The PDK used here is ASAP7 with modified .lib files: the timing, capacitance and power values were changed, while the .lef, .gds and wire RC files are unchanged. All results below are for the modified .lib, and differ from what the original PDK gives.

--- config.mk ---
export PLATFORM = asap7
export DESIGN_NAME = pipe_stage_skid
export DESIGN_NICKNAME = d
export VERILOG_FILES = /design/src/rtl/pipe_stage_skid.sv
export SDC_FILE = /design/constraint.sdc
export NUM_CORES = 1
export LEC_CHECK = 0
export BC_NLDM_LIB_FILES = /design/modified/asap7sc7p5t_AO_RVT_FF_nldm_211120.lib /design/modified/asap7sc7p5t_INVBUF_RVT_FF_nldm_220122.lib /design/modified/asap7sc7p5t_OA_RVT_FF_nldm_211120.lib /design/modified/asap7sc7p5t_SIMPLE_RVT_FF_nldm_211120.lib /design/modified/asap7sc7p5t_SEQ_RVT_FF_nldm_220123.lib
export BUFFER_PORTS_ARGS = -buffer_cell BUFx4_ASAP7_75t_R
export CAP_MARGIN = 10
export CORE_UTILIZATION = 40
export CORNER = BC
export CTS_BUF_LIST = BUFx4_ASAP7_75t_R BUFx8_ASAP7_75t_R
export CTS_CLUSTER_SIZE = 28
export DETAILED_ROUTE_END_ITERATION = 7
export GPL_TIMING_DRIVEN = 0
export MAX_ROUTING_LAYER = M5
export PLACE_DENSITY = 0.65
export SLEW_MARGIN = 20
export SYNTH_ARGS = -nofsm -noshare
export SYNTH_HDL_FRONTEND = slang
export SYNTH_SLANG_ARGS = --single-unit
--- constraint.sdc ---
# times in ps, capacitances in fF
create_clock -name clock -period 465 [get_ports clock]
set_input_delay 139.5 -clock clock [delete_from_list [all_inputs] [get_ports clock]]
set_output_delay 139.5 -clock clock [all_outputs]
set_load 5 [all_outputs]
--- src/rtl/pipe_stage_skid.sv ---
// pipe_stage_skid
//   Generic pipeline register with a two-entry skid buffer. It carries an
//   opaque payload from an upstream stage to a downstream stage using
//   valid/ready handshakes. in_ready comes straight from a flop, so the ready
//   chain never forms a combinational path across stages. flush drops
//   everything the stage holds, and hold stops the stage presenting data
//   downstream while it still accepts new data.
//
//   Optional feature macro: PIPE_STAGE_PERF_EN
//     defined   : stall and bubble counters are built (saturating, cleared by reset)
//     undefined : both counter ports are tied to zero and no counter flops exist
//
// Parameters:
//   PAYLOAD_W  width of the payload bundle
//   RESET_VAL  value loaded into both payload entries on reset
//   CNT_W      width of the performance counters
//
// Ports:
//   clock            rising-edge clock
//   reset            synchronous, active-high reset (beats flush and handshakes)
//   flush            empty the stage and drop this cycle's input
//   hold             hazard stall: suppress out_valid, keep accepting input
//   in_valid/in_ready/in_data     upstream handshake and payload
//   out_valid/out_ready/out_data  downstream handshake and payload (main entry)
//   perf_stall_cnt   cycles where a valid main entry was not taken
//   perf_bubble_cnt  cycles where the main entry was empty

module pipe_stage_skid #(
  parameter int                   PAYLOAD_W = 160,
  parameter logic [PAYLOAD_W-1:0] RESET_VAL = {PAYLOAD_W{1'b0}},
  parameter int                   CNT_W     = 32
) (
  input  logic                 clock,
  input  logic                 reset,
  input  logic                 flush,
  input  logic                 hold,
  input  logic                 in_valid,
  output logic                 in_ready,
  input  logic [PAYLOAD_W-1:0] in_data,
  output logic                 out_valid,
  input  logic                 out_ready,
  output logic [PAYLOAD_W-1:0] out_data,
  output logic [CNT_W-1:0]     perf_stall_cnt,
  output logic [CNT_W-1:0]     perf_bubble_cnt
);

  typedef enum logic [1:0] {
    EMPTY = 2'd0,
    ONE   = 2'd1,
    TWO   = 2'd2
  } state_t;

  state_t               state;
  state_t               state_next;
  logic                 in_ready_q;
  logic [PAYLOAD_W-1:0] main_q;
  logic [PAYLOAD_W-1:0] skid_q;
  logic                 acc;
  logic                 take;
  logic                 main_load;
  logic                 main_from_skid;
  logic                 skid_load;

  assign in_ready = in_ready_q;
  assign out_data = main_q;

  // State register. in_ready is registered from the next state, so it always
  // equals (state != TWO) without out_ready reaching it combinationally.
  always_ff @(posedge clock) begin
    if (reset) begin
      state      <= EMPTY;
      in_ready_q <= 1'b1;
    end else begin
      state      <= state_next;
      in_ready_q <= (state_next != TWO);
    end
  end

  // Next-state and handshake decode. Flush forces EMPTY; because acc and take
  // are both masked by flush, no entry is written on a flush cycle.
  always_comb begin
    state_next     = state;
    main_load      = 1'b0;
    main_from_skid = 1'b0;
    skid_load      = 1'b0;
    out_valid      = (state != EMPTY) & ~hold & ~flush;
    acc            = in_valid & in_ready_q & ~flush;
    take           = out_valid & out_ready;

    case (state)
      EMPTY: begin
        if (acc) begin
          state_next = ONE;
          main_load  = 1'b1;
        end
      end
      ONE: begin
        if (acc && take) begin
          main_load = 1'b1;
        end else if (acc) begin
          state_next = TWO;
          skid_load  = 1'b1;
        end else if (take) begin
          state_next = EMPTY;
        end
      end
      TWO: begin
        if (take) begin
          state_next     = ONE;
          main_from_skid = 1'b1;
        end
      end
      default: begin
        state_next = EMPTY;
      end
    endcase

    if (flush) begin
      state_next = EMPTY;
    end
  end

  // Payload entries. The main entry is what downstream sees; the skid entry
  // catches the one payload that arrives while main is stalled.
  always_ff @(posedge clock) begin
    if (reset) begin
      main_q <= RESET_VAL;
      skid_q <= RESET_VAL;
    end else begin
      if (main_load) begin
        main_q <= in_data;
      end else if (main_from_skid) begin
        main_q <= skid_q;
      end
      if (skid_load) begin
        skid_q <= in_data;
      end
    end
  end

`ifdef PIPE_STAGE_PERF_EN
  logic [CNT_W-1:0] stall_q;
  logic [CNT_W-1:0] bubble_q;

  assign perf_stall_cnt  = stall_q;
  assign perf_bubble_cnt = bubble_q;

  // Saturating counters; flush does not clear them, and a flush cycle does
  // not count as a stall.
  always_ff @(posedge clock) begin
    if (reset) begin
      stall_q  <= '0;
      bubble_q <= '0;
    end else begin
      if ((state != EMPTY) && !take && !flush && (stall_q != {CNT_W{1'b1}})) begin
        stall_q <= stall_q + 1'b1;
      end
      if ((state == EMPTY) && (bubble_q != {CNT_W{1'b1}})) begin
        bubble_q <= bubble_q + 1'b1;
      end
    end
  end
`else
  assign perf_stall_cnt  = '0;
  assign perf_bubble_cnt = '0;
`endif

endmodule

--- asap7_excerpts/config.mk ---
# Excerpt of asap7/config.mk
# The design's config.mk overrides what is set with ?=.
export DONT_USE_CELLS          = *x1p*_ASAP7* *xp*_ASAP7*
export DONT_USE_CELLS          += SDF* ICG*
export IO_PLACER_H             ?= M4
export IO_PLACER_V             ?= M5
export PLACE_DENSITY ?= 0.60
export MIN_ROUTING_LAYER       ?= M2
export MIN_CLK_ROUTING_LAYER   ?= M4
export MAX_ROUTING_LAYER       ?= M7
--- asap7_excerpts/tech.lef ---
# Excerpt of asap7/lef/asap7_tech_1x_201209.lef
LAYER M2
  TYPE ROUTING ;
  DIRECTION HORIZONTAL ;
  WIDTH 0.018 ;
  PITCH 0.045 0.036 ;
END M2
LAYER M3
  TYPE ROUTING ;
  DIRECTION VERTICAL ;
  PITCH 0.036 ;
  WIDTH 0.018 ;
END M3
LAYER M4
  TYPE ROUTING ;
  DIRECTION HORIZONTAL ;
  PITCH 0.048 ;
  WIDTH 0.024 ;
END M4
LAYER M5
  TYPE ROUTING ;
  DIRECTION VERTICAL ;
  PITCH 0.048 ;
  WIDTH 0.024 ;
END M5
LAYER M6
  TYPE ROUTING ;
  DIRECTION HORIZONTAL ;
  PITCH 0.064 ;
  WIDTH 0.032 ;
END M6
LAYER M7
  TYPE ROUTING ;
  DIRECTION VERTICAL ;
  PITCH 0.064 ;
  WIDTH 0.032 ;
  TYPE ROUTING ;
  DIRECTION VERTICAL ;
END M7
# Excerpt of asap7/lef/asap7sc7p5t_28_R_1x_220121a.lef
SITE asap7sc7p5t
  CLASS CORE ;
  SIZE 0.054 BY 0.270 ;
END asap7sc7p5t
--- asap7_excerpts/setRC.tcl ---
# Excerpt of asap7/setRC.tcl
# Resistance in kohm and capacitance in fF, per um of wire. Final timing uses extracted values instead.
set_layer_rc -layer M2 -resistance 4.62311E-02 -capacitance 1.84542E-01
set_layer_rc -layer M3 -resistance 3.63251E-02 -capacitance 1.53955E-01
set_layer_rc -layer M4 -resistance 2.03083E-02 -capacitance 1.89434E-01
set_layer_rc -layer M5 -resistance 1.93005E-02 -capacitance 1.71593E-01
set_layer_rc -layer M6 -resistance 1.18619E-02 -capacitance 1.76146E-01
set_layer_rc -layer M7 -resistance 1.25311E-02 -capacitance 1.47030E-01
set_wire_rc -signal -resistance 3.23151E-02 -capacitance 1.73323E-01
set_wire_rc -clock -resistance 5.13971E-02 -capacitance 1.44549E-01
--- asap7_excerpts/modified/cells.lib ---
/* Modified .lib (not the original ASAP7 values) */
/* Excerpt of the modified library that the flow read. It holds, for a selection of cell families,
   the type with the most total area after synthesis of the first run. It also covers part of the
   worst setup path after layout of the first run. Some of that path's arcs have their delay table,
   with only the index points near the path's slews and loads. Further tables are examples, with
   their first few index points only. All files have the units and conditions of the first. Other
   cells, attributes and tables are omitted. */
/* /design/modified/asap7sc7p5t_AO_RVT_FF_nldm_211120.lib (modified) */
library (asap7sc7p5t_AO_RVT_FF_nldm_211120) {
  delay_model : table_lookup;
  capacitive_load_unit (1,ff);
  leakage_power_unit : "1pW";
  time_unit : "1ps";
  voltage_unit : "1V";
  input_threshold_pct_fall : 50;
  input_threshold_pct_rise : 50;
  nom_voltage : 0.77;
  output_threshold_pct_fall : 50;
  output_threshold_pct_rise : 50;
  slew_lower_threshold_pct_fall : 10;
  slew_lower_threshold_pct_rise : 10;
  slew_upper_threshold_pct_fall : 90;
  slew_upper_threshold_pct_rise : 90;
  lu_table_template (delay_template_7x7_x1) {
    variable_1 : input_net_transition;
    variable_2 : total_output_net_capacitance;
  }
  power_lut_template (power_template_7x7_x1) {
    variable_1 : input_transition_time;
    variable_2 : total_output_net_capacitance;
  }
  cell (AO32x1_ASAP7_75t_R) {
    area : 0.11664;
    leakage_power () {
      value : 47.8191;
    }
    pin (Y) {
      direction : output;
      function : "(A1 * A2 * A3) + (B1 * B2)";
      timing () {
        related_pin : "A1";
        timing_sense : positive_unate;
        timing_type : combinational;
        cell_rise (delay_template_7x7_x1) {
          index_1 ("5, 10");
          index_2 ("0.72, 1.44, 2.88");
          values ( \
            "30.1154, 34.9215, 43.1086", \
            "32.5471, 37.3426, 45.5439" \
          );
        }
      }
      internal_power () {
        related_pin : "B2";
        when : "(!A1 * !A2 * !A3 * B1)";
        rise_power (power_template_7x7_x1) {
          index_1 ("5, 10, 20");
          index_2 ("0.72, 1.44, 2.88");
          values ( \
            "0.131428, 0.13621, 0.141635", \
            "0.127688, 0.132135, 0.13752", \
            "0.12403, 0.125651, 0.131772" \
          );
        }
      }
    }
    pin (A1) {
      direction : input;
      capacitance : 0.767188;
      rise_capacitance : 0.760426;
      fall_capacitance : 0.767188;
    }
    pin (A2) {
      direction : input;
      capacitance : 0.648237;
      rise_capacitance : 0.648237;
      fall_capacitance : 0.643615;
    }
    pin (A3) {
      direction : input;
      capacitance : 0.714078;
      rise_capacitance : 0.714078;
      fall_capacitance : 0.709088;
    }
    pin (B1) {
      direction : input;
      capacitance : 0.670554;
      rise_capacitance : 0.669519;
      fall_capacitance : 0.670554;
    }
    pin (B2) {
      direction : input;
      capacitance : 0.611463;
      rise_capacitance : 0.611463;
      fall_capacitance : 0.604378;
    }
  }
}
/* /design/modified/asap7sc7p5t_INVBUF_RVT_FF_nldm_220122.lib (modified) */
library (asap7sc7p5t_INVBUF_RVT_FF_nldm_211120) {
  lu_table_template (delay_template_7x7_x1) {
    variable_1 : input_net_transition;
    variable_2 : total_output_net_capacitance;
  }
  cell (BUFx2_ASAP7_75t_R) {
    area : 0.0729;
    leakage_power () {
      value : 60.0152;
    }
    pin (Y) {
      direction : output;
      function : "A";
    }
    pin (A) {
      direction : input;
      capacitance : 0.536649;
      rise_capacitance : 0.536649;
      fall_capacitance : 0.536337;
    }
  }
  cell (BUFx4_ASAP7_75t_R) {
    area : 0.10206;
    pin (Y) {
      direction : output;
      function : "A";
      timing () {
        related_pin : "A";
        timing_sense : positive_unate;
        timing_type : combinational;
        cell_fall (delay_template_7x7_x1) {
          index_1 ("10, 20");
          index_2 ("2.88, 5.76");
          values ( \
            "27.6114, 31.1378", \
            "32.2943, 35.8" \
          );
        }
      }
    }
    pin (A) {
      direction : input;
      capacitance : 0.541228;
      rise_capacitance : 0.541228;
      fall_capacitance : 0.540785;
    }
  }
  cell (INVx1_ASAP7_75t_R) {
    area : 0.04374;
    leakage_power () {
      value : 19.8959;
    }
    pin (Y) {
      direction : output;
      function : "!A";
      timing () {
        related_pin : "A";
        timing_sense : negative_unate;
        timing_type : combinational;
        cell_fall (delay_template_7x7_x1) {
          index_1 ("40, 80");
          index_2 ("1.44, 2.88, 5.76");
          values ( \
            "14.4485, 20.7507, 30.2474", \
            "18.3427, 26.6633, 39.5459" \
          );
        }
      }
    }
    pin (A) {
      direction : input;
      capacitance : 0.881994;
      rise_capacitance : 0.881945;
      fall_capacitance : 0.881994;
    }
  }
}
/* /design/modified/asap7sc7p5t_OA_RVT_FF_nldm_211120.lib (modified) */
library (asap7sc7p5t_OA_RVT_FF_nldm_211120) {
  lu_table_template (delay_template_7x7_x1) {
    variable_1 : input_net_transition;
    variable_2 : total_output_net_capacitance;
  }
  cell (OA211x2_ASAP7_75t_R) {
    area : 0.11664;
    leakage_power () {
      value : 106.574;
    }
    pin (Y) {
      direction : output;
      function : "(A1 * B * C) + (A2 * B * C)";
    }
    pin (A1) {
      direction : input;
      capacitance : 0.541166;
      rise_capacitance : 0.536639;
      fall_capacitance : 0.541166;
    }
    pin (A2) {
      direction : input;
      capacitance : 0.570419;
      rise_capacitance : 0.570067;
      fall_capacitance : 0.570419;
    }
    pin (B) {
      direction : input;
      capacitance : 0.437017;
      rise_capacitance : 0.437017;
      fall_capacitance : 0.430291;
    }
    pin (C) {
      direction : input;
      capacitance : 0.447261;
      rise_capacitance : 0.447261;
      fall_capacitance : 0.439142;
    }
  }
  cell (OA21x2_ASAP7_75t_R) {
    area : 0.10206;
    pin (Y) {
      direction : output;
      function : "(A1 * B) + (A2 * B)";
      timing () {
        related_pin : "A2";
        timing_sense : positive_unate;
        timing_type : combinational;
        cell_fall (delay_template_7x7_x1) {
          index_1 ("40, 80, 160");
          index_2 ("1.44, 2.88");
          values ( \
            "39.487, 43.3595", \
            "49.7789, 53.8436", \
            "64.1239, 68.5546" \
          );
        }
      }
    }
    pin (A1) {
      direction : input;
      capacitance : 0.618357;
      rise_capacitance : 0.61012;
      fall_capacitance : 0.618357;
    }
    pin (A2) {
      direction : input;
      capacitance : 0.64849;
      rise_capacitance : 0.64849;
      fall_capacitance : 0.648421;
    }
    pin (B) {
      direction : input;
      capacitance : 0.636321;
      rise_capacitance : 0.636321;
      fall_capacitance : 0.629252;
    }
  }
}
/* /design/modified/asap7sc7p5t_SIMPLE_RVT_FF_nldm_211120.lib (modified) */
library (asap7sc7p5t_SIMPLE_RVT_FF_nldm_250407) {
  lu_table_template (delay_template_7x7) {
    variable_1 : input_net_transition;
    variable_2 : total_output_net_capacitance;
  }
  power_lut_template (power_template_7x7) {
    variable_1 : input_transition_time;
    variable_2 : total_output_net_capacitance;
  }
  cell (AND4x1_ASAP7_75t_R) {
    area : 0.10206;
    cell_leakage_power : 65.7169;
    leakage_power () {
      value : 65.7169;
    }
    pin (Y) {
      direction : output;
      function : "(A * B * C * D)";
      timing () {
        related_pin : "A";
        timing_sense : positive_unate;
        timing_type : combinational;
        cell_rise (delay_template_7x7) {
          index_1 ("5, 10");
          index_2 ("0.72, 1.44, 2.88");
          values ( \
            "37.3072, 42.9624, 52.4555", \
            "39.5761, 45.2288, 54.6981" \
          );
        }
      }
    }
    pin (A) {
      direction : input;
      capacitance : 0.683894;
      rise_capacitance : 0.682644;
      fall_capacitance : 0.683894;
    }
    pin (B) {
      direction : input;
      capacitance : 0.638413;
      rise_capacitance : 0.638413;
      fall_capacitance : 0.627449;
    }
    pin (C) {
      direction : input;
      capacitance : 0.636595;
      rise_capacitance : 0.636595;
      fall_capacitance : 0.624657;
    }
    pin (D) {
      direction : input;
      capacitance : 0.655258;
      rise_capacitance : 0.655258;
      fall_capacitance : 0.642562;
    }
  }
  cell (NAND2x1_ASAP7_75t_R) {
    area : 0.08748;
    cell_leakage_power : 51.116;
    leakage_power () {
      value : 51.116;
    }
    pin (Y) {
      direction : output;
      function : "(!A) + (!B)";
      timing () {
        related_pin : "A";
        timing_sense : negative_unate;
        timing_type : combinational;
        cell_rise (delay_template_7x7) {
          index_1 ("5, 10, 20");
          index_2 ("0.72, 1.44");
          values ( \
            "12.4079, 15.6115", \
            "15.0304, 18.2531", \
            "19.6709, 23.5054" \
          );
        }
      }
      internal_power () {
        related_pin : "B";
        rise_power (power_template_7x7) {
          index_1 ("5, 10");
          index_2 ("0.72, 1.44");
          values ( \
            "0.445466, 0.487039", \
            "0.406292, 0.44236" \
          );
        }
      }
    }
    pin (A) {
      direction : input;
      capacitance : 1.41346;
      rise_capacitance : 1.41346;
      fall_capacitance : 1.36936;
    }
    pin (B) {
      direction : input;
      capacitance : 1.41552;
      rise_capacitance : 1.41341;
      fall_capacitance : 1.41552;
    }
  }
  cell (NOR2x2_ASAP7_75t_R) {
    area : 0.1458;
    cell_leakage_power : 69.7287;
    leakage_power () {
      value : 69.7287;
    }
    pin (Y) {
      direction : output;
      function : "(!A * !B)";
      timing () {
        related_pin : "A";
        timing_sense : negative_unate;
        timing_type : combinational;
        cell_rise (delay_template_7x7) {
          index_1 ("5, 10, 20");
          index_2 ("1.44, 2.88");
          values ( \
            "12.9081, 16.5524", \
            "15.1795, 18.9507", \
            "18.1126, 22.6235" \
          );
        }
      }
    }
    pin (A) {
      direction : input;
      capacitance : 2.46672;
      rise_capacitance : 2.38537;
      fall_capacitance : 2.46672;
    }
    pin (B) {
      direction : input;
      capacitance : 2.6051;
      rise_capacitance : 2.6051;
      fall_capacitance : 2.60016;
    }
  }
  cell (OR3x1_ASAP7_75t_R) {
    area : 0.08748;
    cell_leakage_power : 41.4998;
    leakage_power () {
      value : 41.4998;
    }
    pin (Y) {
      direction : output;
      function : "(A) + (B) + (C)";
      timing () {
        related_pin : "A";
        timing_sense : positive_unate;
        timing_type : combinational;
        cell_rise (delay_template_7x7) {
          index_1 ("5, 10, 20");
          index_2 ("0.72, 1.44, 2.88");
          values ( \
            "13.78, 16.6512, 22.0328", \
            "15.7212, 18.5961, 23.988", \
            "18.3728, 21.289, 26.7547" \
          );
        }
      }
    }
    pin (A) {
      direction : input;
      capacitance : 0.908636;
      rise_capacitance : 0.908636;
      fall_capacitance : 0.906929;
    }
    pin (B) {
      direction : input;
      capacitance : 0.85233;
      rise_capacitance : 0.836029;
      fall_capacitance : 0.85233;
    }
    pin (C) {
      direction : input;
      capacitance : 0.898313;
      rise_capacitance : 0.880097;
      fall_capacitance : 0.898313;
    }
  }
  cell (TIELOx1_ASAP7_75t_R) {
    area : 0.04374;
    cell_leakage_power : 1.56968;
    leakage_power () {
      value : 1.56968;
    }
    pin (L) {
      direction : output;
      function : "0";
    }
  }
  cell (XNOR2x2_ASAP7_75t_R) {
    area : 0.16038;
    cell_leakage_power : 83.3571;
    leakage_power () {
      value : 83.3571;
    }
    pin (Y) {
      direction : output;
      function : "(A * B) + (!A * !B)";
      timing () {
        related_pin : "A";
        timing_sense : non_unate;
        timing_type : combinational;
        cell_rise (delay_template_7x7) {
          index_1 ("5, 10");
          index_2 ("1.44, 2.88, 5.76");
          values ( \
            "21.7721, 24.1528, 28.4272", \
            "22.9852, 25.3717, 29.6417" \
          );
        }
      }
    }
    pin (A) {
      direction : input;
      capacitance : 1.02813;
      rise_capacitance : 1.02204;
      fall_capacitance : 1.02813;
    }
    pin (B) {
      direction : input;
      capacitance : 0.963623;
      rise_capacitance : 0.963623;
      fall_capacitance : 0.872306;
    }
  }
}
/* /design/modified/asap7sc7p5t_SEQ_RVT_FF_nldm_220123.lib (modified) */
library (asap7sc7p5t_SEQ_RVT_FF_nldm_220123) {
  lu_table_template (delay_template_7x7) {
    variable_1 : input_net_transition;
    variable_2 : total_output_net_capacitance;
  }
  power_lut_template (passive_power_template_7x1) {
    variable_1 : input_transition_time;
  }
  cell (DFFHQNx1_ASAP7_75t_R) {
    area : 0.2916;
    leakage_power () {
      value : 138.642;
    }
    pin (QN) {
      direction : output;
      function : "IQN";
      timing () {
        related_pin : "CLK";
        timing_sense : non_unate;
        timing_type : rising_edge;
        cell_rise (delay_template_7x7) {
          index_1 ("5, 10, 20");
          index_2 ("2.88, 5.76, 11.52");
          values ( \
            "76.9845, 93.4856, 122.37", \
            "79.7707, 96.3088, 125.217", \
            "84.474, 100.978, 129.86" \
          );
        }
      }
    }
    pin (CLK) {
      direction : input;
      capacitance : 0.736034;
      rise_capacitance : 0.729603;
      fall_capacitance : 0.736034;
      internal_power () {
        when : "(!D * !QN)";
        fall_power (passive_power_template_7x1) {
          index_1 ("5, 10, 20");
          values ( \
            "0.817531, 0.810932, 0.805058" \
          );
        }
      }
    }
    pin (D) {
      direction : input;
      capacitance : 0.876103;
      rise_capacitance : 0.876103;
      fall_capacitance : 0.873151;
    }
    ff (IQN,IQNN) {
      clocked_on : "CLK";
      next_state : "!D";
    }
  }
}
The following results are with the modified .lib, not the original.
# [Yosys cells after proc, flatten, opt, wreduce, memory -nomap -nowiden]
# Cells that the tools add are included.
[classes] n_reduce_logical=4 n_bitwise=7 muxes=16 n_eq_ne=3
[ops] cell="$mux W160" count=2
[ops] cell="$mux W2" count=6
[ops] cell="$mux W1" count=6
[ops] cell="$pmux W2 S3" count=1
[ops] cell="$and A1 B1 Y1" count=5
[ops] cell="$reduce_bool A2 Y1" count=2
[ops] cell="$eq A2 B1 Y1 const B" count=1
[ops] cell="$eq A2 B2 Y1 const B" count=1
[ops] cell="$logic_not A2 Y1" count=1
[ops] cell="$ne A2 B2 Y1 const B" count=1
[ops] cell="$not A1 Y1" count=2
[ops] cell="$pmux W1 S2" count=1
[ops] cell="$logic_and A1 B1 Y1" count=1
[totals] out_inout_bits=226 ff_bits=323 input_bits=166

# [Depth between registers and ports, before layout]
# Gate-level depths: netlist of the first run.
[logic_depth] word_depth=10 ltp_mapped=9 depth_no_buf=4

# [Worst setup path after synthesis of the first run]
# Ideal clock, no wire load.
[synth_path] path_kind="input -> register" startpoint="in flush" endpoint="reg main_q[100], in the netlist out_data[100]" path_buffers=4 required_ps=442.3 path_slack_ps=58.9 setup_time_ps=22.7 cell_stages=8 arrival_time_ps=383.5 path_cell_list="BUFx6f NOR2x2 AND4x1 BUFx3 BUFx3 BUFx2 NAND2x1 AO32x1"
[synth_between] elab_chain_cells=7 word_cells_on_any_way=12
[synth_rtl] element="start: declaration" line_no="35" rtl="input logic flush,"
[synth_rtl] element="$not A1 Y1 (*)" line_no="86, 87"
[synth_rtl] element="$and A1 B1 Y1" line_no="86" rtl="out_valid = (state != EMPTY) & ~hold & ~flush;"
[synth_rtl] element="$and A1 B1 Y1" line_no="88" rtl="take = out_valid & out_ready;"
[synth_rtl] element="$logic_and A1 B1 Y1" line_no="98" rtl="if (acc && take) begin"
[synth_rtl] element="$mux W1" line_no="98"
[synth_rtl] element="$pmux W1 S2" line_no="90" rtl="case (state)"
[synth_rtl] element="$mux W160 or $reduce_bool A2 Y1 (tied branches)"
[synth_rtl] element="end signal: assignment" line_no="131" rtl="main_q <= in_data;"
[synth_rtl] element="end signal: assignment" line_no="133" rtl="main_q <= skid_q;"
[synth_rtl] element="end: declaration" line_no="56" rtl="logic [PAYLOAD_W-1:0] main_q;"
# Mark *: on every way between the ends. The rest lies on a longest branch, timed or not.
# A chain may end at the register's enable or synchronous reset.

# [Worst setup path after layout of the first run]
[layout_path] startpoint="reg state[0]" endpoint="out out_valid"
[layout_between] elab_chain_cells=3
[layout_rtl] element="start: declaration" line_no="53" rtl="state_t state;"
[layout_rtl] element="start signal: assignment" line_no="74" rtl="state <= state_next;"
[layout_rtl] element="$reduce_bool A2 Y1" line_no="86"
[layout_rtl] element="$and A1 B1 Y1 (2 in a row)" line_no="86"
[layout_rtl] element="end: declaration" line_no="40" rtl="output logic out_valid,"
# No other way between the ends.

# [The excerpt's cells in the synthesized netlist of the first run]
[synth_cell_usage] cell="DFFHQNx1" count=323 area_um2=94.187
[synth_cell_usage] cell="NAND2x1" count=320 area_um2=27.994
[synth_cell_usage] cell="AO32x1" count=161 area_um2=18.779
[synth_cell_usage] cell="OA211x2" count=160 area_um2=18.662
[synth_cell_usage] cell="INVx1" count=329 area_um2=14.390
[synth_cell_usage] cell="OR3x1" count=160 area_um2=13.997
[synth_cell_usage] cell="BUFx2" count=190 area_um2=13.851
[synth_cell_usage] cell="AND4x1" count=2 area_um2=0.204
[synth_cell_usage] cell="OA21x2" count=2 area_um2=0.204
[synth_cell_usage] cell="XNOR2x2" count=1 area_um2=0.160
[synth_cell_usage] cell="NOR2x2" count=1 area_um2=0.146
[synth_cell_usage] cell="TIELOx1" count=1 area_um2=0.044
[synth_cell_usage] cell="types not in the excerpt (10)" count=29 area_um2=3.397
[synth_cell_usage] cell="total" count=1679 area_um2=206.015

# [Worst setup path after layout of the first run, arc by arc]
# Loads are pin plus wire capacitance. Wire resistance can move a delay away from a plain table lookup.
[layout_path_start] path_kind="register -> output" launch_clock_arrival_ps=90.4
[layout_arcs] cell="DFFHQNx1" arc="CLK -> QN" edges="rise -> rise" input_wire_delay_ps=0.0 input_slew_ps=16.0 load_fF=5.59 cell_delay_ps=97.9 out_arrival_ps=188.3
[layout_arcs] cell="INVx1" arc="A -> Y" edges="rise -> fall" input_wire_delay_ps=0.4 input_slew_ps=76.1 load_fF=4.46 cell_delay_ps=32.7 out_arrival_ps=221.4
[layout_arcs] cell="OA21x2" arc="A2 -> Y" edges="fall -> fall" input_wire_delay_ps=0.4 input_slew_ps=45.1 load_fF=0.86 cell_delay_ps=39.2 out_arrival_ps=261.0
[layout_arcs] cell="BUFx4" arc="A -> Y" edges="fall -> fall" input_wire_delay_ps=0.1 input_slew_ps=11.8 load_fF=5.75 cell_delay_ps=31.6 out_arrival_ps=292.6
[layout_path_end] arrival_time_ps=293.4 required_ps=325.5 path_slack_ps=32.1

The following results are with the modified .lib, not the original.
==> results of run 1 <==
[sequential cells by signal, indices dropped and copies added, names as in the netlist]
signal / count
in_ready: 1
out_data: 160
skid_q: 160
state: 2
[where the power goes]
| group | switching [mW] | leakage (nW) | internal, mW |
|---|---|---|---|
| registers | 0.0341 | 48.7 | 1.23 |
| logic | 0.193 | 79.9 | 0.162 |
| clock network | 0.488 | 7.12 | 0.593 |
[synthesized netlist by cell type]
master	number	share of area [%]
INVx1	329	7.0
DFFHQNx1	323	46
NAND2x1	320	14
BUFx2	190	6.7
AO32x1	161	9.1
OA211x2	160	9.1
OR3x1	160	6.8
BUFx6f	12	0.85
BUFx3	5	0.21
AND2x2	2	0.085
AND3x1	2	0.085
AND4x1	2	0.099
AO21x1	2	0.085
AOI21x1	2	0.11
OA21x2	2	0.099
AO221x1	1	0.071
NOR2x1	1	0.042
NOR2x2	1	0.071
OR4x1	1	0.050
OR5x1	1	0.057
TIELOx1	1	0.021
XNOR2x2	1	0.078
[cells by family (layout without fill, tap and decap cells)]
| group | count (synthesis) | after routing |
|---|---|---|
| flops | 323 | 323 |
| other cells | 1 | 64 |
| buf+inv | 536 | 937 |
| simple gates | 490 | 490 |
| compound gates | 328 | 328 |
| xor+xnor | 1 | 1 |
[metal layers]
metal	GRT usage (%)	up-vias	share of wire (%)
M1	-	6320	-
M2	23.58	8354	40
M3	19.24	1101	44
M4	4.010	326	10
M5	4.201	0	6.2
M6	-	0	0
M7	-	-	0
[metrics by stage]
stage	instance area [µm²]	util, %	setup WS (ps)
after floorplan	208.8	-	58.85
after global placement	246.9	48.69	-10.42
after detailed placement	246.9	48.69	-14.46
after CTS	259.0	51.07	29.24
after global routing	259.0	51.07	23.47
final	259.0	51.07	32.06
[worst max-delay path: cells and delay by family (launching register included)]
kind,cells,cell delay [ps]
buffers and inverters,2,64
DFF,1,98
AOI/OAI and AO/OA,1,39
[worst max path at each step]
| stage | end | startpoint | depth (start not counted) | slack [ps] |
|---|---|---|---|---|
| 6_report | out_valid | state[0] | 3 | 32 |
| 5_1_grt | out_valid | state[0] | 3 | 23 |
| 4_1_cts | out_valid | state[0] | 3 | 29 |
| 3_5_place_dp | out_data[47] | in_valid | 9 | -14 |
| 3_3_place_gp | out_data[80] | in_valid | 9 | -10 |
| 2_1_floorplan | out_data[100] | flush | 8 | 59 |
[area by class of cell]
type / instances / share of cell area, %
Sequential cell: 323 / 36.37
Inverter: 329 / 5.557
Tap cell: 166 / 1.869
Clock inverter: 9 / 0.2083
Multi-Input combinational cell: 819 / 31.42
Clock buffer: 66 / 4.459
Tie cell: 64 / 1.081
Timing Repair Buffer: 326 / 12.85
Buffer: 207 / 6.193
==> impl_metrics.tcl, run 1 <==
set metrics [dict create \
    cts_sinks 323 \
    synth-simple-area-share_pct 20.87 \
    netlist_instances 1679 \
    final-seq-area_um2 94.19 \
    synth.yosys.seq_area_share_pct 45.72 \
    area_delta_synth_final_pct 25.70 \
    netlist_area_um2 206.0 \
    die_h_um 24.69 \
    crit_arrival_ps 293 \
    final_nets 2284 \
    m4_length_um 542 \
    fmax_mhz 2310 \
    hold_path.class "in2reg" \
    root_buffer "BUFx8" \
    ys_ff_latch 323 \
    postRouteAntennaNets 0 \
    worst_ir_drop_vdd_mv 3.669 \
    status "complete, no violations" \
    cp.required_ps 326 \
    layout_commonest_cell "INVx1" \
    drt_iter0_markers 528 \
    fillCellCount 2633 \
    die_w_um 24.69 \
    clk_latency_ps 90 \
    reg2reg_to "out_data[152]" \
    synth_comb_area_leader "simple AND/OR/NAND/NOR gates" \
    postCtsHoldBufs 0 \
    vias 16100 \
    synth_adder_area_share_pct 0 \
    grt_setup_unrepaired "false" \
    insertedDiodeCount 0 \
    finalMaxSlewViolations 0 \
    synthDistinctLibCells 22 \
    max-slew-margin-rel_pct 75.54 \
    reg2reg_depth 7 \
    path_cells "INVx1 -> OA21x2 -> BUFx4" \
    rrSetupSlack_ps 48 \
    wl_per_cell_um 2.321 \
    leakagePower_nw 135.8 \
    post-route-period-util_pct 93.11 \
    tightest_slew_ps 78.28 \
    grt_pass1_vias 15340 \
    grt_start_max_net_pins 13 \
    power.density_mw_per_mm2 10420 \
    m2Wirelength_um 2119 \
    instances_no_fill 2309 \
    synth-compound-area-share_pct 18.54 \
    post-place-cells 2234 \
    cap_violations 0 \
    hp-start "in_data[103]" \
    dp_hpwl_um 3901 \
    hold_end "out_data[103]" \
    critPathMaxStageDelay_ps 98 \
    cpMaxStageDelayCell "DFFHQNx1" \
    clkTransAtPathRegs_ps 17 \
    setup_tns_ps 0 \
    synth-xor-area-share_pct 0.07785 \
    rows 83 \
    multi_input_area_um2 81.36 \
    firstDrtPassIters 4 \
    grt_overflow 0 \
    initial_core_util_pct 40.63 \
    port_buffers 326 \
    clk_path_buf_depth 3 \
    cts_tree "built" \
    drc 0 \
    power_mw 2.699 \
    viasPerCell 6.973 \
    finalHoldViolations 0 \
    gp_congestion 0.6097 \
    r2r-start "state[0]" \
    critPathKind "reg2out" \
    track_usage_pct 13.49 \
    postCtsSetupRepairBufs 0 \
    htree_levels 2 \
    wl_m3_um 2365 \
    hold_slack_ps 77.10 \
    crit_fanout 5 \
    cts_buffers 48 \
    layout-drive-gt1-share_pct 36.12 \
    grt_pass1_wl_um 8168 \
    startpoint_type "register" \
    holdPathStages 2 \
    io_pins 392 \
    layout_common_cells "INVx1 (329), BUFx4 (326), DFFHQNx1 (323)" \
    wirelength_um 5359 \
    core_area_um2 507.0 \
    setup_viol 0 \
    cts-resized-gates 0 \
    ys_warn_count 1 \
    setup.worst_path.end_class "output port" \
    finalClockSkew_ps 5.215 \
    syn_area_per_cell_um2 0.1227 \
    dieArea_um2 609.8 \
    fin_crit_ps 432.9 \
]
(Power assumes the default switching activity.)
==> run 2: changes to the inputs <==
- CTS_BUF_LIST: BUFx4_ASAP7_75t_R BUFx8_ASAP7_75t_R -> default
The following results are with the modified .lib, not the original.
==> impl_metrics.tcl, run 2 (synthesis gave the netlist of run 1 again) <==
set metrics [dict create \
    wirelength_um 5308 \
    wl_per_cell_um 2.339 \
    die_h_um 24.69 \
    dieArea_um2 609.8 \
    crit_buf_inv 2 \
    cpMaxStageDelayCell "DFFHQNx1" \
    vias 15960 \
    grt_pass1_wl_um 8076 \
    insertedDiodeCount 0 \
    startpoint_type "register" \
    cp_top_family "flip-flops" \
    crit_fanout 5 \
    cts_tree "built" \
    initial_core_util_pct 40.63 \
    io_pins 392 \
    core_area_um2 507.0 \
    track_usage_pct 13.24 \
    drc 0 \
    firstDrtPassIters 4 \
    cap_violations 0 \
    worst_ir_drop_vdd_mv 4.413 \
    cts-resized-gates 0 \
    die_w_um 24.69 \
    crit_arrival_ps 297 \
    viasPerCell 7.033 \
    clk_latency_ps 98 \
    drt_iter0_markers 487 \
    postRouteAntennaNets 0 \
    reg2reg_to "out_data[153]" \
    hold_end "out_data[156]" \
    crit_cells 3 \
    finalClockSkew_ps 12.41 \
    layout-drive-gt1-share_pct 34.90 \
    clk_path_buf_depth 3 \
    dp_hpwl_um 3901 \
    critPathMaxStageDelay_ps 99 \
    fmax_mhz 2290 \
    layout_commonest_cell "INVx1" \
    path_cells "INVx1 -> OA21x2 -> BUFx4" \
    r2r-start "state[0]" \
    leakagePower_nw 134.6 \
    critPathKind "reg2out" \
    setup.worst_path.end_class "output port" \
    hold_path.class "in2reg" \
    power.density_mw_per_mm2 10020 \
    grt_pass1_vias 15080 \
    max-slew-margin-rel_pct 75.47 \
    root_buffer "BUFx8" \
    setup_viol 0 \
    hp-start "in_data[156]" \
    tightest_slew_ps 78.50 \
    finalMaxSlewViolations 0 \
    grt_overflow 0 \
    finalHoldViolations 0 \
    gp_congestion 0.6097 \
    cp.required_ps 326 \
    clkTransAtPathRegs_ps 23 \
    m4_length_um 514 \
    setup_tns_ps 0 \
    wl_m3_um 2358 \
    top_layer_used "M5" \
    fin_crit_ps 436.6 \
    rows 83 \
    grt_start_max_net_pins 22 \
    rrSetupSlack_ps 51 \
    htree_levels 1 \
    cts_sinks 323 \
    grt_setup_unrepaired "false" \
    power_mw 2.561 \
    port_buffers 326 \
    layout_common_cells "INVx1 (329), BUFx4 (326), DFFHQNx1 (323)" \
    m2Wirelength_um 2098 \
    postCtsHoldBufs 0 \
    post-route-period-util_pct 93.89 \
    cts_buffers 21 \
    status "complete, no violations" \
    reg2reg_depth 7 \
    holdPathStages 2 \
    final_nets 2257 \
    postCtsSetupRepairBufs 0 \
    area_delta_synth_final_pct 24.06 \
]
run 2: changes by cell type in the layout (fill, tap and decap cells not counted):
cell	change
BUFx12	+4
INVx5	+1
INVx3	-1
BUFx5	+4
INVx2	-8
BUFx16f	+20
INVx4	+3
BUFx8	-63
run 2: through the flow:
step / cell area, µm² / utilization [%] / cells / hold WS (ps) / setup WS, ps
after floorplan: 208.8 / - / 1742 / 93.50 / 58.85
after global placement: 246.9 / 48.69 / 2234 / 94.43 / -10.42
after detailed placement: 246.9 / 48.69 / 2234 / 94.59 / -14.46
after CTS: 255.6 / 50.41 / 2269 / 64.48 / 25.55
after global routing: 255.6 / 50.41 / 2269 / 63.55 / 20.41
final: 255.6 / 50.41 / 2269 / 65.52 / 28.40
run 2: final cells by class:
cell class	instances	area, µm²
Inverter	329	14.39
Buffer	207	16.04
Fill cell	2592	251.5
Multi-Input combinational cell	819	81.36
Sequential cell	323	94.19
Tie cell	64	2.799
Tap cell	166	4.841
Clock inverter	4	0.3645
Clock buffer	31	8.340
Timing Repair Buffer	326	33.27
run 2: metal layers:
layer / vias up / GRT usage [%]
M1: 6253 / -
M2: 8345 / 23.58
M3: 1079 / 19.17
M4: 282 / 3.175
M5: 0 / 4.003
M6: 0 / -
M7: - / -
run 2: how the worst max path moves through the flow:
stage                     slack (ps)             to  startpoint
after global placement           -10   out_data[80]    in_valid
after floorplan                   59  out_data[100]       flush
after detailed placement         -14   out_data[47]    in_valid
after CTS                         26      out_valid    state[0]
after global routing              20      out_valid    state[0]
final                             28      out_valid    state[0]
run 2: power breakdown:
part / switching [mW] / total, mW / internal (mW) / leakage (nW)
clock: 0.475 / 0.949 / 0.473 / 5.89
sequential: 0.0341 / 1.26 / 1.22 / 48.7
combinational: 0.193 / 0.355 / 0.162 / 79.9
run 2: worst register-to-register path, stage by stage (launching register included):
cell and delay [ps]:
DFFHQNx1 99, INVx1 33, OR5x1 48, BUFx2 35
BUFx2 44, BUFx2 65, NAND2x1 29, AO32x1 41
==> run 3: changes to the inputs <==
- PLACE_DENSITY: 0.65 -> 0.71
The following results are with the modified .lib, not the original.
==> impl_metrics.tcl, run 3 (synthesis gave the netlist of run 1 again) <==
set metrics [dict create \
    area_delta_synth_final_pct 24.34 \
    finalMaxSlewViolations 0 \
    dp_hpwl_um 3890 \
    setup.worst_path.end_class "output port" \
    viasPerCell 6.947 \
    max-slew-margin-rel_pct 75.32 \
    post-place-cells 2234 \
    root_buffer "BUFx8" \
    firstDrtPassIters 4 \
    finalClockSkew_ps 9.860 \
    startpoint_type "register" \
    track_usage_pct 12.99 \
    grt_pass1_vias 15060 \
    cts_tree "built" \
    layout_common_cells "INVx1 (329), BUFx4 (326), DFFHQNx1 (323)" \
    die_h_um 24.69 \
    holdPathStages 2 \
    clk_latency_ps 96 \
    core_area_um2 507.0 \
    combPwrFrac_pct 13.6 \
    cts_buffers 21 \
    fin_crit_ps 437.6 \
    p_sw_share_pct 27.46 \
    insertedDiodeCount 0 \
    placement.cell_area_um2 246.9 \
    setup_viol 0 \
    fmax_mhz 2285 \
    grt_start_max_net_pins 22 \
    vias 15780 \
    tightest_slew_ps 78.97 \
    critPathKind "reg2out" \
    io_pins 392 \
    drc 0 \
    setup_tns_ps 0 \
    top_layer_used "M5" \
    layout-drive-gt1-share_pct 34.96 \
    dieArea_um2 609.8 \
    grt_setup_unrepaired "false" \
    m4_length_um 549 \
    finalHoldViolations 0 \
    final_nets 2257 \
    worst_ir_drop_vdd_mv 4.830 \
    layout_commonest_cell "INVx1" \
    cp.required_ps 326 \
    pwr-share-seq_pct 48.4 \
    switching_power_mw 0.7138 \
    rows 83 \
    wl_per_cell_um 2.299 \
    postRouteAntennaNets 0 \
    post-route-period-util_pct 94.12 \
    leakagePower_nw 134.9 \
    p_int_mw 1.885 \
    power.density_mw_per_mm2 10150 \
    grt_pass1_wl_um 7963 \
    clk_path_buf_depth 3 \
    postCtsSetupRepairBufs 0 \
    crit_fanout 5 \
    die_w_um 24.69 \
    postCtsHoldBufs 0 \
    initial_core_util_pct 40.63 \
    fin_area_um2 256.2 \
    wl_m3_um 2361 \
    final_core_util_pct 50.52 \
    pwr-share-clk_pct 38.0 \
    grt_overflow 0 \
    htree_levels 1 \
    wirelength_um 5220 \
    instances_no_fill 2271 \
    cap_violations 0 \
    cts_sinks 323 \
    cts-resized-gates 0 \
    reg2reg_depth 7 \
    power_mw 2.599 \
    port_buffers 326 \
    crit_arrival_ps 298 \
    status "complete, no violations" \
    gp_congestion 0.6191 \
    hold_path.class "in2reg" \
    m2Wirelength_um 2038 \
    drt_iter0_markers 529 \
    clkTransAtPathRegs_ps 23 \
]
[run 3: changes by cell type in the layout (fill, tap and decap cells not counted)]
cell,before,now
BUFx16f,20,22
BUFx5,4,2
INVx4,3,6
INVx5,1,0
[run 3: path summary, 6_finish.rpt]
| path | from | endpoint | slack [ps] |
|---|---|---|---|
| max | state[0] | out_valid | 27 |
| min | in_data[61] | out_data[61] | 69 |
| max reg2reg | state[0] | out_data[115] | 47 |
| min reg2reg | skid_q[58] | skid_q[58] | 95 |
[run 3: final cells by class]
class	count	area (µm²)
buffer	207	16.04
clock buffer	31	8.748
clock inverter	6	0.5249
fill	2531	250.9
inverter	329	14.39
multi-input combinational	819	81.36
sequential	323	94.19
tap	166	4.841
tie	64	2.799
timing repair buffer	326	33.27
[run 3: stage by stage]
stage               setup slack [ps]  hold WS [ps]
global placement              -11.86         94.64
global route                   18.75         65.28
CTS                            25.71         64.00
floorplan                      58.85         93.50
detailed placement            -13.17         94.69
finish                         27.36         68.58
[run 3: power by group through the flow]
stage	logic, mW	clock network, mW	registers [mW]
final	0.354	0.988	1.26
after global routing	0.367	1.03	1.26
after detailed placement	0.354	0	1.30
after CTS	0.355	0.996	1.26
after floorplan	0.225	0	1.30
after global placement	0.353	0	1.30
[run 3: layer usage]
layer	track usage [%]	vias up
M1	-	6255
M2	23.07	8194
M3	19.18	1070
M4	3.390	257
M5	3.232	0
M6	-	0
M7	-	-
[run 3: critical path, cell delays in order, from the launching register on]
cell and delay [ps]:
DFFHQNx1 100, INVx1 33, OA21x2 39, BUFx4 31
